**config.mk**
```make
export PLATFORM = ihp-sg13g2
export DESIGN_NAME = spi_flash_bist
export DESIGN_NICKNAME = d
export VERILOG_FILES = /design/src/rtl/spi_flash_bist.sv
export SDC_FILE = /design/constraint.sdc
export NUM_CORES = 1
export LEC_CHECK = 0
export BUFFER_PORTS_ARGS = -buffer_cell sg13g2_buf_2
export CORE_UTILIZATION = 35
export DETAILED_ROUTE_END_ITERATION = 8
export PLACE_DENSITY = 0.55
export SLEW_MARGIN = 40
export SYNTH_ARGS = -nofsm -noshare
export SYNTH_HDL_FRONTEND = slang
export SYNTH_SLANG_ARGS = --single-unit
```
**constraint.sdc**
```tcl
create_clock -name clk -period 3 [get_ports clk]
set_clock_uncertainty 0.2 [all_clocks]
set_input_delay 0.45 -clock clk [delete_from_list [all_inputs] [get_ports clk]]
set_output_delay 0.45 -clock clk [all_outputs]
set_load 0.1 [all_outputs]
```
**src/rtl/spi_flash_bist.sv**
```systemverilog
// spi_flash_bist
// Built-in self-test sequencer for the SPI flash path. One run erases the
// sector at BASE_ADDR, blank-checks NUM_BYTES bytes, programs a seeded
// pattern, then reads it back and compares. Mode 3 skips erase/program and
// only verifies.
//
// Ports
//   clk, reset            system clock, synchronous active-high reset
//   start                 one-cycle run request (ignored while busy)
//   mode[1:0], seed[7:0]  pattern select and seed, latched at start
//   flash_*_req           read / page-program / sector-erase strobes
//   flash_addr, flash_wdata  transaction address and program byte
//   flash_rdata, flash_ack   read byte and one-cycle completion pulse
//   busy, done, pass      run status
//   err_cnt               saturating mismatch count
//   fail_addr             first mismatching address, all-ones if none
//   last_rdata            most recent byte read
module spi_flash_bist #(
    parameter int          NUM_BYTES = 16,
    parameter logic [23:0] BASE_ADDR = 24'h000000,
    parameter int          IDLE_WAIT = 4,
    parameter int          ERR_W     = 8
) (
    input  logic             clk,
    input  logic             reset,
    input  logic             start,
    input  logic [1:0]       mode,
    input  logic [7:0]       seed,
    output logic             flash_rd_req,
    output logic             flash_pp_req,
    output logic             flash_se_req,
    output logic [23:0]      flash_addr,
    output logic [7:0]       flash_wdata,
    input  logic [7:0]       flash_rdata,
    input  logic             flash_ack,
    output logic             busy,
    output logic             done,
    output logic             pass,
    output logic [ERR_W-1:0] err_cnt,
    output logic [23:0]      fail_addr,
    output logic [7:0]       last_rdata
);

    localparam int          WAIT_W   = (IDLE_WAIT < 1) ? 1 : $clog2(IDLE_WAIT + 1);
    localparam logic [7:0]  LAST_IDX = 8'(NUM_BYTES - 1);
    localparam logic [23:0] NO_FAIL  = 24'hFFFFFF;

    typedef enum logic [2:0] {
        S_IDLE, S_WAIT, S_SE, S_BLANK, S_PP, S_VERIFY, S_DONE
    } state_t;

    state_t              state_q;
    logic [7:0]          idx_q;
    logic [WAIT_W-1:0]   wait_q;
    logic [1:0]          mode_q;
    logic [7:0]          seed_q;
    logic                rd_req_q, pp_req_q, se_req_q;
    logic [23:0]         addr_q;
    logic [7:0]          wdata_q;
    logic                busy_q, done_q, pass_q;
    logic [ERR_W-1:0]    err_cnt_q;
    logic [23:0]         fail_addr_q;
    logic [7:0]          last_rdata_q;

    logic [7:0]          pat_d;
    logic [7:0]          exp_d;
    logic                mismatch_d;
    logic [ERR_W-1:0]    err_cnt_d;
    logic                req_any;

    function automatic logic [ERR_W-1:0] sat_inc(input logic [ERR_W-1:0] v);
        return (&v) ? v : v + 1'b1;
    endfunction

    always_comb begin
        pat_d = seed_q + idx_q;
        case (mode_q)
            2'd1:    pat_d = seed_q;
            2'd2:    pat_d = seed_q ^ idx_q;
            default: pat_d = seed_q + idx_q;
        endcase
        exp_d      = (state_q == S_BLANK) ? 8'hFF : pat_d;
        mismatch_d = ((state_q == S_BLANK) || (state_q == S_VERIFY)) && (flash_rdata != exp_d);
        err_cnt_d  = mismatch_d ? sat_inc(err_cnt_q) : err_cnt_q;
    end

    assign req_any = rd_req_q | pp_req_q | se_req_q;

    always_ff @(posedge clk) begin
        if (reset) begin
            state_q      <= S_IDLE;
            idx_q        <= '0;
            wait_q       <= '0;
            mode_q       <= '0;
            seed_q       <= '0;
            rd_req_q     <= 1'b0;
            pp_req_q     <= 1'b0;
            se_req_q     <= 1'b0;
            addr_q       <= '0;
            wdata_q      <= '0;
            busy_q       <= 1'b0;
            done_q       <= 1'b0;
            pass_q       <= 1'b0;
            err_cnt_q    <= '0;
            fail_addr_q  <= NO_FAIL;
            last_rdata_q <= '0;
        end else begin
            case (state_q)
                S_IDLE, S_DONE: begin
                    if (start) begin
                        mode_q      <= mode;
                        seed_q      <= seed;
                        err_cnt_q   <= '0;
                        fail_addr_q <= NO_FAIL;
                        done_q      <= 1'b0;
                        pass_q      <= 1'b0;
                        busy_q      <= 1'b1;
                        wait_q      <= '0;
                        idx_q       <= '0;
                        state_q     <= S_WAIT;
                    end
                end
                S_WAIT: begin
                    // The first request is raised on the same edge that
                    // leaves S_WAIT, so it appears IDLE_WAIT+1 edges after start.
                    if (wait_q == WAIT_W'(IDLE_WAIT)) begin
                        idx_q  <= '0;
                        addr_q <= BASE_ADDR;
                        if (mode_q == 2'd3) begin
                            state_q  <= S_VERIFY;
                            rd_req_q <= 1'b1;
                        end else begin
                            state_q  <= S_SE;
                            se_req_q <= 1'b1;
                        end
                    end else begin
                        wait_q <= wait_q + 1'b1;
                    end
                end
                S_SE: begin
                    if (se_req_q && flash_ack) begin
                        se_req_q <= 1'b0;
                        idx_q    <= '0;
                        state_q  <= S_BLANK;
                    end
                end
                S_BLANK, S_PP, S_VERIFY: begin
                    if (!req_any) begin
                        // Gap cycle: launch the transaction for the current byte.
                        addr_q <= BASE_ADDR + {16'h0000, idx_q};
                        if (state_q == S_PP) begin
                            pp_req_q <= 1'b1;
                            wdata_q  <= pat_d;
                        end else begin
                            rd_req_q <= 1'b1;
                        end
                    end else if (flash_ack) begin
                        rd_req_q <= 1'b0;
                        pp_req_q <= 1'b0;
                        if (state_q != S_PP) begin
                            last_rdata_q <= flash_rdata;
                            err_cnt_q    <= err_cnt_d;
                            if (mismatch_d && (fail_addr_q == NO_FAIL))
                                fail_addr_q <= addr_q;
                        end
                        if (idx_q == LAST_IDX) begin
                            idx_q <= '0;
                            case (state_q)
                                S_BLANK: state_q <= S_PP;
                                S_PP:    state_q <= S_VERIFY;
                                default: begin
                                    state_q <= S_DONE;
                                    busy_q  <= 1'b0;
                                    done_q  <= 1'b1;
                                    pass_q  <= (err_cnt_d == '0);
                                end
                            endcase
                        end else begin
                            idx_q <= idx_q + 1'b1;
                        end
                    end
                end
                default: state_q <= S_IDLE;
            endcase
        end
    end

    assign flash_rd_req = rd_req_q;
    assign flash_pp_req = pp_req_q;
    assign flash_se_req = se_req_q;
    assign flash_addr   = addr_q;
    assign flash_wdata  = wdata_q;
    assign busy         = busy_q;
    assign done         = done_q;
    assign pass         = pass_q;
    assign err_cnt      = err_cnt_q;
    assign fail_addr    = fail_addr_q;
    assign last_rdata   = last_rdata_q;

endmodule

```
==> flow_metrics.py, run 1 <==
metrics = {
    "run_status": {
        "status": "complete, but fails checks",
        "violations": "max-fanout violations",
    },
    "sta": {
        "tightest_slew_ns": 0.443,
        "slew-limit-headroom": 0.823,
        "rsz0062_at_grt": "false",
        "fin_hold_ws_ns": 0.0950,
        "setup-tns-final_ns": 0,
        "fin_crit_ns": 2.77,
        "setup_ws_ns": 0.235,
        "period_share": 0.922,
        "slew_violations": 0,
        "hold_viol": 0,
        "fanout_violations": 1,
        "setup_viol": 0,
        "max_freq_mhz": 362,
    },
    "route": {
        "routedWlPerCell_microns": 24.7,
        "dr.pass1.iters": 4,
        "drc": 0,
        "drt_iter0_markers": 227,
        "vias": 4609,
        "routed_wl_mm": 19.4,
        "vias_per_cell": 5.89,
        "drtAntennaViolNets": 0,
    },
    "floorplan": {
        "die_w_microns": 192,
        "core-area_sq_mm": 0.0243,
        "dieHeight_microns": 192,
        "nWellTaps": 0,
        "rows": 41,
        "io_pins": 100,
        "design.die.area_sq_mm": 0.0369,
        "start_util": 0.356,
    },
    "min_path": {
        "hp-start": "done",
        "hold_path_class": "reg -> reg",
    },
    "clocking": {
        "cts_setup_buffers": 0,
        "clk_pin_slew_ns": 0.03,
        "cts_hold_buffers": 0,
        "clock-sinks": 71,
        "cts_resized": 0,
        "cts_root_buf": "buf_8",
        "cts-htree-levels": 4,
        "cts_buffer_depth": 2,
        "numCtsBuffers": 17,
        "cts_tree": "done",
        "clk_latency_ns": 0.30,
    },
    "yosys": {
        "synth-main-ff-cell": "dfrbpq_1",
        "synth_top_area_frac": 0.402,
        "netlist_instances": 625,
        "synth_top_cell_by_area": "dfrbpq_1",
        "synth.distinct_cells": 37,
        "ys_seq_area_frac": 0.402,
        "synth_seq_cells": 71,
        "synth.avg_cell_area_sq_um": 13.8,
        "synth_area_leaders": "dfrbpq_1, a21oi_1, nand2_1",
        "yosysWarnings": 1,
        "synth.cell_area_sq_mm": 0.00864,
        "yosys-top-cells-count": "nand2_1, dfrbpq_1, a21oi_1",
        "yosysMostFrequentCell": "nand2_1",
    },
    "power": {
        "intPower_mw": 2.77,
        "p_leak_nw": 909,
        "switchingPower_mw": 1.66,
        "swShare": 0.374,
        "total_power_mw": 4.43,
        "power.share.sequential": 0.365,
        "combPwrFrac": 0.374,
        "clkPwrFrac": 0.261,
        "power_density_mw_per_mm2": 428,
        "ir_worst_vdd_v": 0.00786,
    },
    "place": {
        "dpl.cell_count": 757,
        "gp_congestion": 0.495,
        "io_buffers": 83,
        "place_ws_ns": 0.289,
        "dp_hpwl_mm": 15.6,
        "post_dp_cell_area_sq_mm": 0.00955,
    },
    "setup_path": {
        "critPathLaunch": "seed_q[1]",
        "critPathMaxFanout": 8,
        "start_kind": "flip-flop",
        "worst_setup_path_end_kind": "flip-flop",
        "critPathRequiredTime_ns": 2.96,
        "regToRegStartpoint": "seed_q[1]",
        "arrival_ns": 2.73,
        "critPathKind": "reg -> reg",
    },
    "global_routing": {
        "grt_overflow_total": 0,
        "grt_max_degree": 17,
        "antenna_found_initial": 0,
        "grt_pass1_wl_mm": 30.4,
        "grt_pass1_vias": 4612,
        "grt_util_all_layers": 0.0723,
    },
    "layout": {
        "final_core_util": 0.427,
        "antennaDiodeCount": 0,
        "final_cells": 783,
        "drive_gt1_frac": 0.138,
        "finalNetCount": 798,
        "synthToLayoutAreaGrowth_pct": 19.8,
        "final_area_sq_mm": 0.0104,
    },
    "flow_run": {
        "drv_cap": 0,
    },
}
-- final cells by class --
| type | instances | area [sq um] |
|---|---|---|
| Timing Repair Buffer | 122 | 1040 |
| Clock inverter | 9 | 49.0 |
| Clock buffer | 17 | 749 |
| Inverter | 37 | 201 |
| Sequential cell | 71 | 3480 |
| Fill cell | 1562 | 13900 |
| Multi-Input combinational cell | 440 | 4200 |
| Tie cell | 87 | 631 |
-- routing by layer --
layer	routed length, microns	global-route usage
Metal5	17	0
Metal2	10200	0.182
Metal3	8280	0.114
Metal4	851	0.000121
-- cells by family after synthesis --
kind of cell           Yosys count  synth area share
AND/OR/NAND/NOR                263             0.265
AO/OA/AOI/OAI                  153             0.179
buffers and inverters          112             0.110
flip-flops                      71             0.402
XOR/XNOR                        19            0.0319
multiplexers                     5            0.0105
other                            2           0.00168
-- power groups by stage --
stage,logic [mW],clock network [mW],registers [mW]
after floorplan,1.17,0,1.80
after global placement,1.64,0,1.63
after detailed placement,1.66,0,1.63
after CTS,1.66,1.18,1.62
after global routing,1.84,1.23,1.64
final,1.66,1.15,1.62
-- final timing paths --
check                 end  cells past startpoint  slack, ns
min                  done                      2        0.1
max reg2reg  fail_addr[7]                     11       0.23
min reg2reg          done                      2        0.1
max          fail_addr[7]                     11       0.23
-- sequential cells by signal (all words and copies together), names as in the netlist, 2 cells and up --
register,count
mode_q,2
wait_q,3
state_q,3
flash_wdata,8
err_cnt,8
seed_q,8
last_rdata,8
flash_addr,8
fail_addr,9
idx_q,8
-- layout by cell type, fill, tap and decap left out --
cell,netlist,layout
nand2_2,1,1
and3_1,6,6
buf_2,4,84
nand3_1,31,31
nand2b_1,6,6
buf_1,56,38
nor4_1,7,7
xnor2_1,6,6
nand2_1,79,79
buf_16,1,16
xor2_1,13,13
nor3_1,17,17
or3_1,2,2
a221oi_1,15,15
and2_1,19,19
inv_1,37,46
nand3b_1,3,3
tiehi,1,71
or2_2,2,2
o21ai_1,44,44
a21oi_1,65,65
nor2b_1,6,6
dfrbpq_1,71,71
nor2_1,52,52
nor2b_2,1,1
a21oi_2,2,2
nand4_1,15,15
a21o_1,8,8
or4_1,5,5
nor3_2,1,1
a22oi_1,19,19
and4_1,4,4
buf_8,6,1
tielo,1,16
mux2_1,5,5
or2_1,6,6
-- worst max-delay path, cell delays in order, from the launching register on --
cell,delay (ns)
dfrbpq_1,0.25
a22oi_1,0.14
o21ai_1,0.32
nand3_1,0.15
a221oi_1,0.17
xnor2_1,0.20
o21ai_1,0.11
a221oi_1,0.26
or4_1,0.28
nand2_2,0.17
nor3_2,0.27
a22oi_1,0.12
Power figures use the tool's default switching activity.
==> inputs of run 2 (changes only) <==
- CORE_UTILIZATION: 35 -> 57
- PLACE_DENSITY: 0.55 -> 0.83
==> run 2 against run 1 <==
The run still ends with max-fanout violations unresolved. Count of clock-buffer cells in the layout stayed put. Die area fell by 32%. Design area shrank 3.5%. Critical path depth is the same. Largest power group unchanged.
==> flow_metrics.py, run 2 (synthesis gave the netlist of run 1 again) <==
metrics = {
    "power": {
        "power_density_mw_per_mm2": 400,
        "p_leak_nw": 347,
        "ir_worst_vdd_v": 0.00749,
    },
    "run_status": {
        "violations": "max-fanout violations",
        "status": "complete, but fails checks",
    },
    "layout": {
        "synthToLayoutAreaGrowth_pct": 15.6,
        "finalNetCount": 798,
        "layout_commonest_cell": "buf_2",
        "final_cell_mix": "buf_2, nand2_1, dfrbpq_1, tiehi, a21oi_1",
        "drive_gt1_frac": 0.138,
        "antennaDiodeCount": 0,
        "largest_register_ffs": 9,
    },
    "clocking": {
        "cts_root_buf": "buf_4",
        "clock-sinks": 71,
        "cts_resized": 0,
        "numCtsBuffers": 17,
        "cts_hold_buffers": 0,
        "clk_latency_ns": 0.34,
        "cts_setup_buffers": 0,
        "cts_buffer_depth": 2,
        "cts_tree": "done",
        "clk_pin_slew_ns": 0.03,
        "cts-htree-levels": 4,
    },
    "global_routing": {
        "grt_overflow_total": 0,
        "antenna_found_initial": 0,
        "grt_max_degree": 17,
        "grt_util_all_layers": 0.100,
        "grt_pass1_wl_mm": 28.9,
        "grt_pass1_vias": 4596,
    },
    "flow_run": {
        "drv_cap": 0,
    },
    "sta": {
        "setup_viol": 0,
        "setup-tns-final_ns": 0,
        "fin_crit_ns": 2.76,
        "slew_violations": 0,
        "tightest_slew_ns": 0.477,
        "period_share": 0.919,
        "fanout_violations": 1,
        "max_freq_mhz": 363,
        "hold_viol": 0,
        "fin_hold_ws_ns": 0.0767,
        "rsz0062_at_grt": "false",
        "slew-limit-headroom": 0.810,
    },
    "route": {
        "routed_wl_mm": 18.6,
        "dr.pass1.iters": 5,
        "wl_metal4_mm": 1.19,
        "drtAntennaViolNets": 0,
        "routedWlPerCell_microns": 23.7,
        "drc": 0,
        "metal2Wirelength_mm": 9.74,
        "drt_iter0_markers": 335,
        "vias": 4736,
        "wl_metal3_mm": 7.66,
        "vias_per_cell": 6.05,
    },
    "setup_path": {
        "crit_buf_inv": 0,
        "arrival_ns": 2.77,
        "critPathMaxFanout": 8,
        "critPathMaxStageDelay_ns": 0.32,
        "worst_setup_path_end_kind": "flip-flop",
        "crit_path_cell_trace": "a22oi_1, o21ai_1, nand3_1, a221oi_1, xnor2_1, o21ai_1, a221oi_1, or4_1, nand2_2, nor3_2, a22oi_1",
        "cpLargestDelayFamily": "compound AO/OA/AOI/OAI gates",
        "start_kind": "flip-flop",
        "critPathRequiredTime_ns": 3.01,
        "rrSetupSlack_ns": 0.24,
        "slowest_stage": "o21ai_1",
        "critPathKind": "reg -> reg",
    },
    "place": {
        "gp_congestion": 0.500,
        "io_buffers": 83,
        "dp_hpwl_mm": 14.6,
    },
    "floorplan": {
        "io_pins": 100,
        "rows": 32,
        "dieHeight_microns": 158,
        "start_util": 0.582,
        "nWellTaps": 0,
        "design.die.area_sq_mm": 0.0250,
        "core-area_sq_mm": 0.0149,
        "die_w_microns": 158,
    },
    "min_path": {
        "hold_path_class": "in -> reg",
    },
}
-- run 2: cell count changes in the layout (fill, tap and decap cells not counted) --
| cell | previous run | this run |
|---|---|---|
| buf_8 | 1 | 16 |
| buf_16 | 16 | 0 |
| buf_4 | 0 | 1 |
-- run 2: path summary, 6_finish.rpt --
check | startpoint | depth (start not counted) | end
worst min register to register | done | 2 | done
worst max-delay path | seed_q[1] | 11 | fail_addr[5]
worst max register to register | seed_q[1] | 11 | fail_addr[5]
worst min-delay path | seed[1] | 3 | seed_q[1]
-- run 2: metal layers --
metal   GRT usage  part of all wire  up-vias
Metal5          0           0.00075        -
Metal4    0.00641             0.064        8
Metal2      0.262              0.52     2115
Metal3      0.146              0.41      210
Metal1          -                 -     2403
-- run 2: worst min-delay path: cells and delay by family --
family | cells | cell delay (ns)
compound gates | 1 | 0.05
buf+inv | 1 | 0.06
simple gates | 1 | 0.03
-- run 2: power by group --
group	internal, mW	switching [mW]
logic	0.470	1.23
clock network	0.411	0.278
registers	1.49	0.119
-- run 2: through the flow --
stage / instance area [sq um] / worst slack (ns) / cells / power [mW] / utilization
after floorplan: 9260 / 0.743 / 710 / 2.97 / -
after global placement: 9550 / 0.479 / 757 / 3.21 / 0.643
after detailed placement: 9550 / 0.326 / 757 / 3.28 / 0.643
after CTS: 9990 / 0.280 / 783 / 3.98 / 0.672
after global routing: 9990 / 0.0111 / 783 / 4.21 / 0.672
final: 9990 / 0.242 / 783 / 4.00 / 0.672
-- run 2: final cells by class --
type                       count  area (sq um)
clock buffer                  17           392
clock inverter                 9          49.0
timing repair buffer         122          1040
sequential                    71          3480
multi-input combinational    440          4200
fill                         776          4870
tie                           87           631
inverter                      37           201
==> inputs of run 3 (changes only) <==
- CELL_PAD_IN_SITES_DETAIL_PLACEMENT: unset -> 0
- CELL_PAD_IN_SITES_GLOBAL_PLACEMENT: unset -> 1
- CORE_UTILIZATION: 57 -> 44
- PLACE_DENSITY: 0.83 -> 0.84
==> run 3 against run 2 <==
The flow still finishes with violations (max-fanout violations). Hold slack gained 0.018 ns. Sequential power about the same. Register-to-register slack better by 0.02 ns. Largest cell class unchanged. Worst setup slack gained 0.015 ns. Total power grew 11%. Count of clock-buffer cells in the layout stayed put. Largest power group unchanged. Final cell count stayed put. Sequential share of layout area down 1.2 points.
==> flow_metrics.py, run 3 (synthesis gave the netlist of run 1 again) <==
metrics = {
    "run_status": {
        "status": "complete, but fails checks",
        "violations": "max-fanout violations",
    },
    "clocking": {
        "clk_pin_slew_ns": 0.03,
        "cts_tree": "done",
        "cts_setup_buffers": 0,
        "cts_resized": 0,
        "clk_latency_ns": 0.30,
        "cts_root_buf": "buf_8",
        "cts_hold_buffers": 0,
        "clock-sinks": 71,
        "numCtsBuffers": 17,
        "cts-htree-levels": 4,
        "cts_buffer_depth": 2,
    },
    "setup_path": {
        "slowest_stage": "o21ai_1",
        "regToRegStartpoint": "seed_q[1]",
        "crit_buf_inv": 0,
        "worst_setup_path_end_kind": "flip-flop",
        "setup.worst_path.end": "fail_addr[7]",
        "ff2ff_path_depth": 11,
        "arrival_ns": 2.70,
        "start_kind": "flip-flop",
        "critPathRequiredTime_ns": 2.96,
        "rrSetupSlack_ns": 0.26,
        "critPathMaxFanout": 8,
        "crit_cells": 11,
        "crit_path_cell_trace": "a22oi_1, o21ai_1, nand3_1, a221oi_1, xnor2_1, o21ai_1, a221oi_1, or4_1, nand2_2, nor3_2, a22oi_1",
        "critPathMaxStageDelay_ns": 0.30,
        "cpLargestDelayFamily": "compound AO/OA/AOI/OAI gates",
        "critPathKind": "reg -> reg",
        "reg2reg_to": "fail_addr[7]",
        "critPathLaunch": "seed_q[1]",
    },
    "power": {
        "total_power_mw": 4.45,
        "power_density_mw_per_mm2": 430,
        "ir_worst_vdd_v": 0.0187,
        "switchingPower_mw": 1.68,
        "intPower_mw": 2.77,
        "combPwrFrac": 0.379,
        "p_leak_nw": 584,
        "power.share.sequential": 0.364,
        "swShare": 0.377,
        "clkPwrFrac": 0.258,
    },
    "sta": {
        "fin_crit_ns": 2.74,
        "hold_viol": 0,
        "max_freq_mhz": 365,
        "fanout_violations": 1,
        "rsz0062_at_grt": "false",
        "setup-tns-final_ns": 0,
        "slew_violations": 0,
        "period_share": 0.914,
        "slew-limit-headroom": 0.768,
        "setup_viol": 0,
        "tightest_slew_ns": 0.581,
    },
    "floorplan": {
        "design.die.area_sq_mm": 0.0307,
        "dieHeight_microns": 175,
        "nWellTaps": 0,
        "die_w_microns": 175,
        "start_util": 0.455,
        "rows": 36,
        "core-area_sq_mm": 0.0190,
        "io_pins": 100,
    },
    "route": {
        "dr.pass1.iters": 4,
        "drtAntennaViolNets": 0,
        "vias": 4579,
        "top_layer": "Metal5",
        "routedWlPerCell_microns": 24.8,
        "vias_per_cell": 5.85,
        "drt_iter0_markers": 239,
        "metal2Wirelength_mm": 10.5,
        "wl_metal3_mm": 8.27,
        "wl_metal4_microns": 569,
        "drc": 0,
        "routed_wl_mm": 19.4,
    },
    "place": {
        "io_buffers": 83,
        "dp_hpwl_mm": 15.5,
        "gp_congestion": 0.541,
    },
    "layout": {
        "synthToLayoutAreaGrowth_pct": 19.7,
        "fillers": 1130,
        "largest_register_ffs": 9,
        "multiInputGateArea_sq_mm": 0.00420,
        "ff_latch_area_sq_mm": 0.00348,
        "final_cell_mix": "buf_2, nand2_1, dfrbpq_1, tiehi, a21oi_1",
        "antennaDiodeCount": 0,
        "finalNetCount": 798,
        "drive_gt1_frac": 0.137,
        "layout_commonest_cell": "buf_2",
    },
    "global_routing": {
        "grt_overflow_total": 0,
        "antenna_found_initial": 0,
        "grt_util_all_layers": 0.0872,
        "grt_pass1_vias": 4670,
        "grt_max_degree": 17,
        "grt_pass1_wl_mm": 30.8,
    },
    "flow_run": {
        "drv_cap": 0,
    },
    "min_path": {
        "hold_path_class": "reg -> reg",
    },
}
-- run 3: cell count changes in the layout (fill, tap and decap cells not counted) --
cell / previous run / this run
buf_8: 16 / 1
buf_2: 84 / 83
buf_1: 38 / 39
buf_16: 0 / 16
buf_4: 1 / 0
-- run 3: power by group through the flow --
stage | logic [mW] | registers (mW) | clock network [mW]
2_1_floorplan | 1.17 | 1.80 | 0
3_3_place_gp | 1.64 | 1.62 | 0
3_5_place_dp | 1.67 | 1.63 | 0
4_1_cts | 1.68 | 1.62 | 1.17
5_1_grt | 1.85 | 1.64 | 1.21
6_report | 1.69 | 1.62 | 1.15
-- run 3: final cells by class --
class                           count  area share
Clock buffer                       17      0.0724
Clock inverter                      9     0.00473
Inverter                           37      0.0195
Multi-Input combinational cell    440       0.406
Sequential cell                    71       0.336
Tie cell                           87      0.0610
Timing Repair Buffer              122       0.100
-- run 3: per-stage QoR --
stage | worst slack [ns] | cell area (sq um) | hold slack [ns] | instances | utilization
after detailed placement | 0.331 | 9550 | 0.0921 | 757 | 0.502
after global placement | 0.442 | 9550 | 0.0872 | 757 | 0.502
after global routing | 0.00419 | 10300 | 0.0955 | 783 | 0.544
after floorplan | 0.743 | 9260 | 0.107 | 710 | -
final | 0.257 | 10300 | 0.0948 | 783 | 0.544
after CTS | 0.316 | 10300 | 0.0822 | 783 | 0.544
-- run 3: worst register-to-register path, stage delays in order (launching register included) --
cell      delay [ns]
dfrbpq_1        0.26
a22oi_1         0.14
o21ai_1         0.30
nand3_1         0.14
a221oi_1        0.17
xnor2_1         0.23
o21ai_1         0.12
a221oi_1        0.23
or4_1           0.28
nand2_2         0.17
nor3_2          0.26
a22oi_1         0.11
-- run 3: routing by layer --
metal	GRT usage	vias to the layer above
Metal5	0	-
Metal4	0.00177	2
Metal3	0.133	101
Metal2	0.225	2074
Metal1	-	2402
-- run 3: worst min path at each step --
stage               slack, ns  cells after the start       endpoint     startpoint
floorplan                0.11                      2      wait_q[0]      wait_q[0]
global placement         0.09                      2  last_rdata[7]  last_rdata[7]
detailed placement       0.09                      2           done           done
CTS                      0.08                      2   fail_addr[6]  flash_addr[6]
global route              0.1                      2     err_cnt[5]          reset
finish                   0.09                      2           done           done
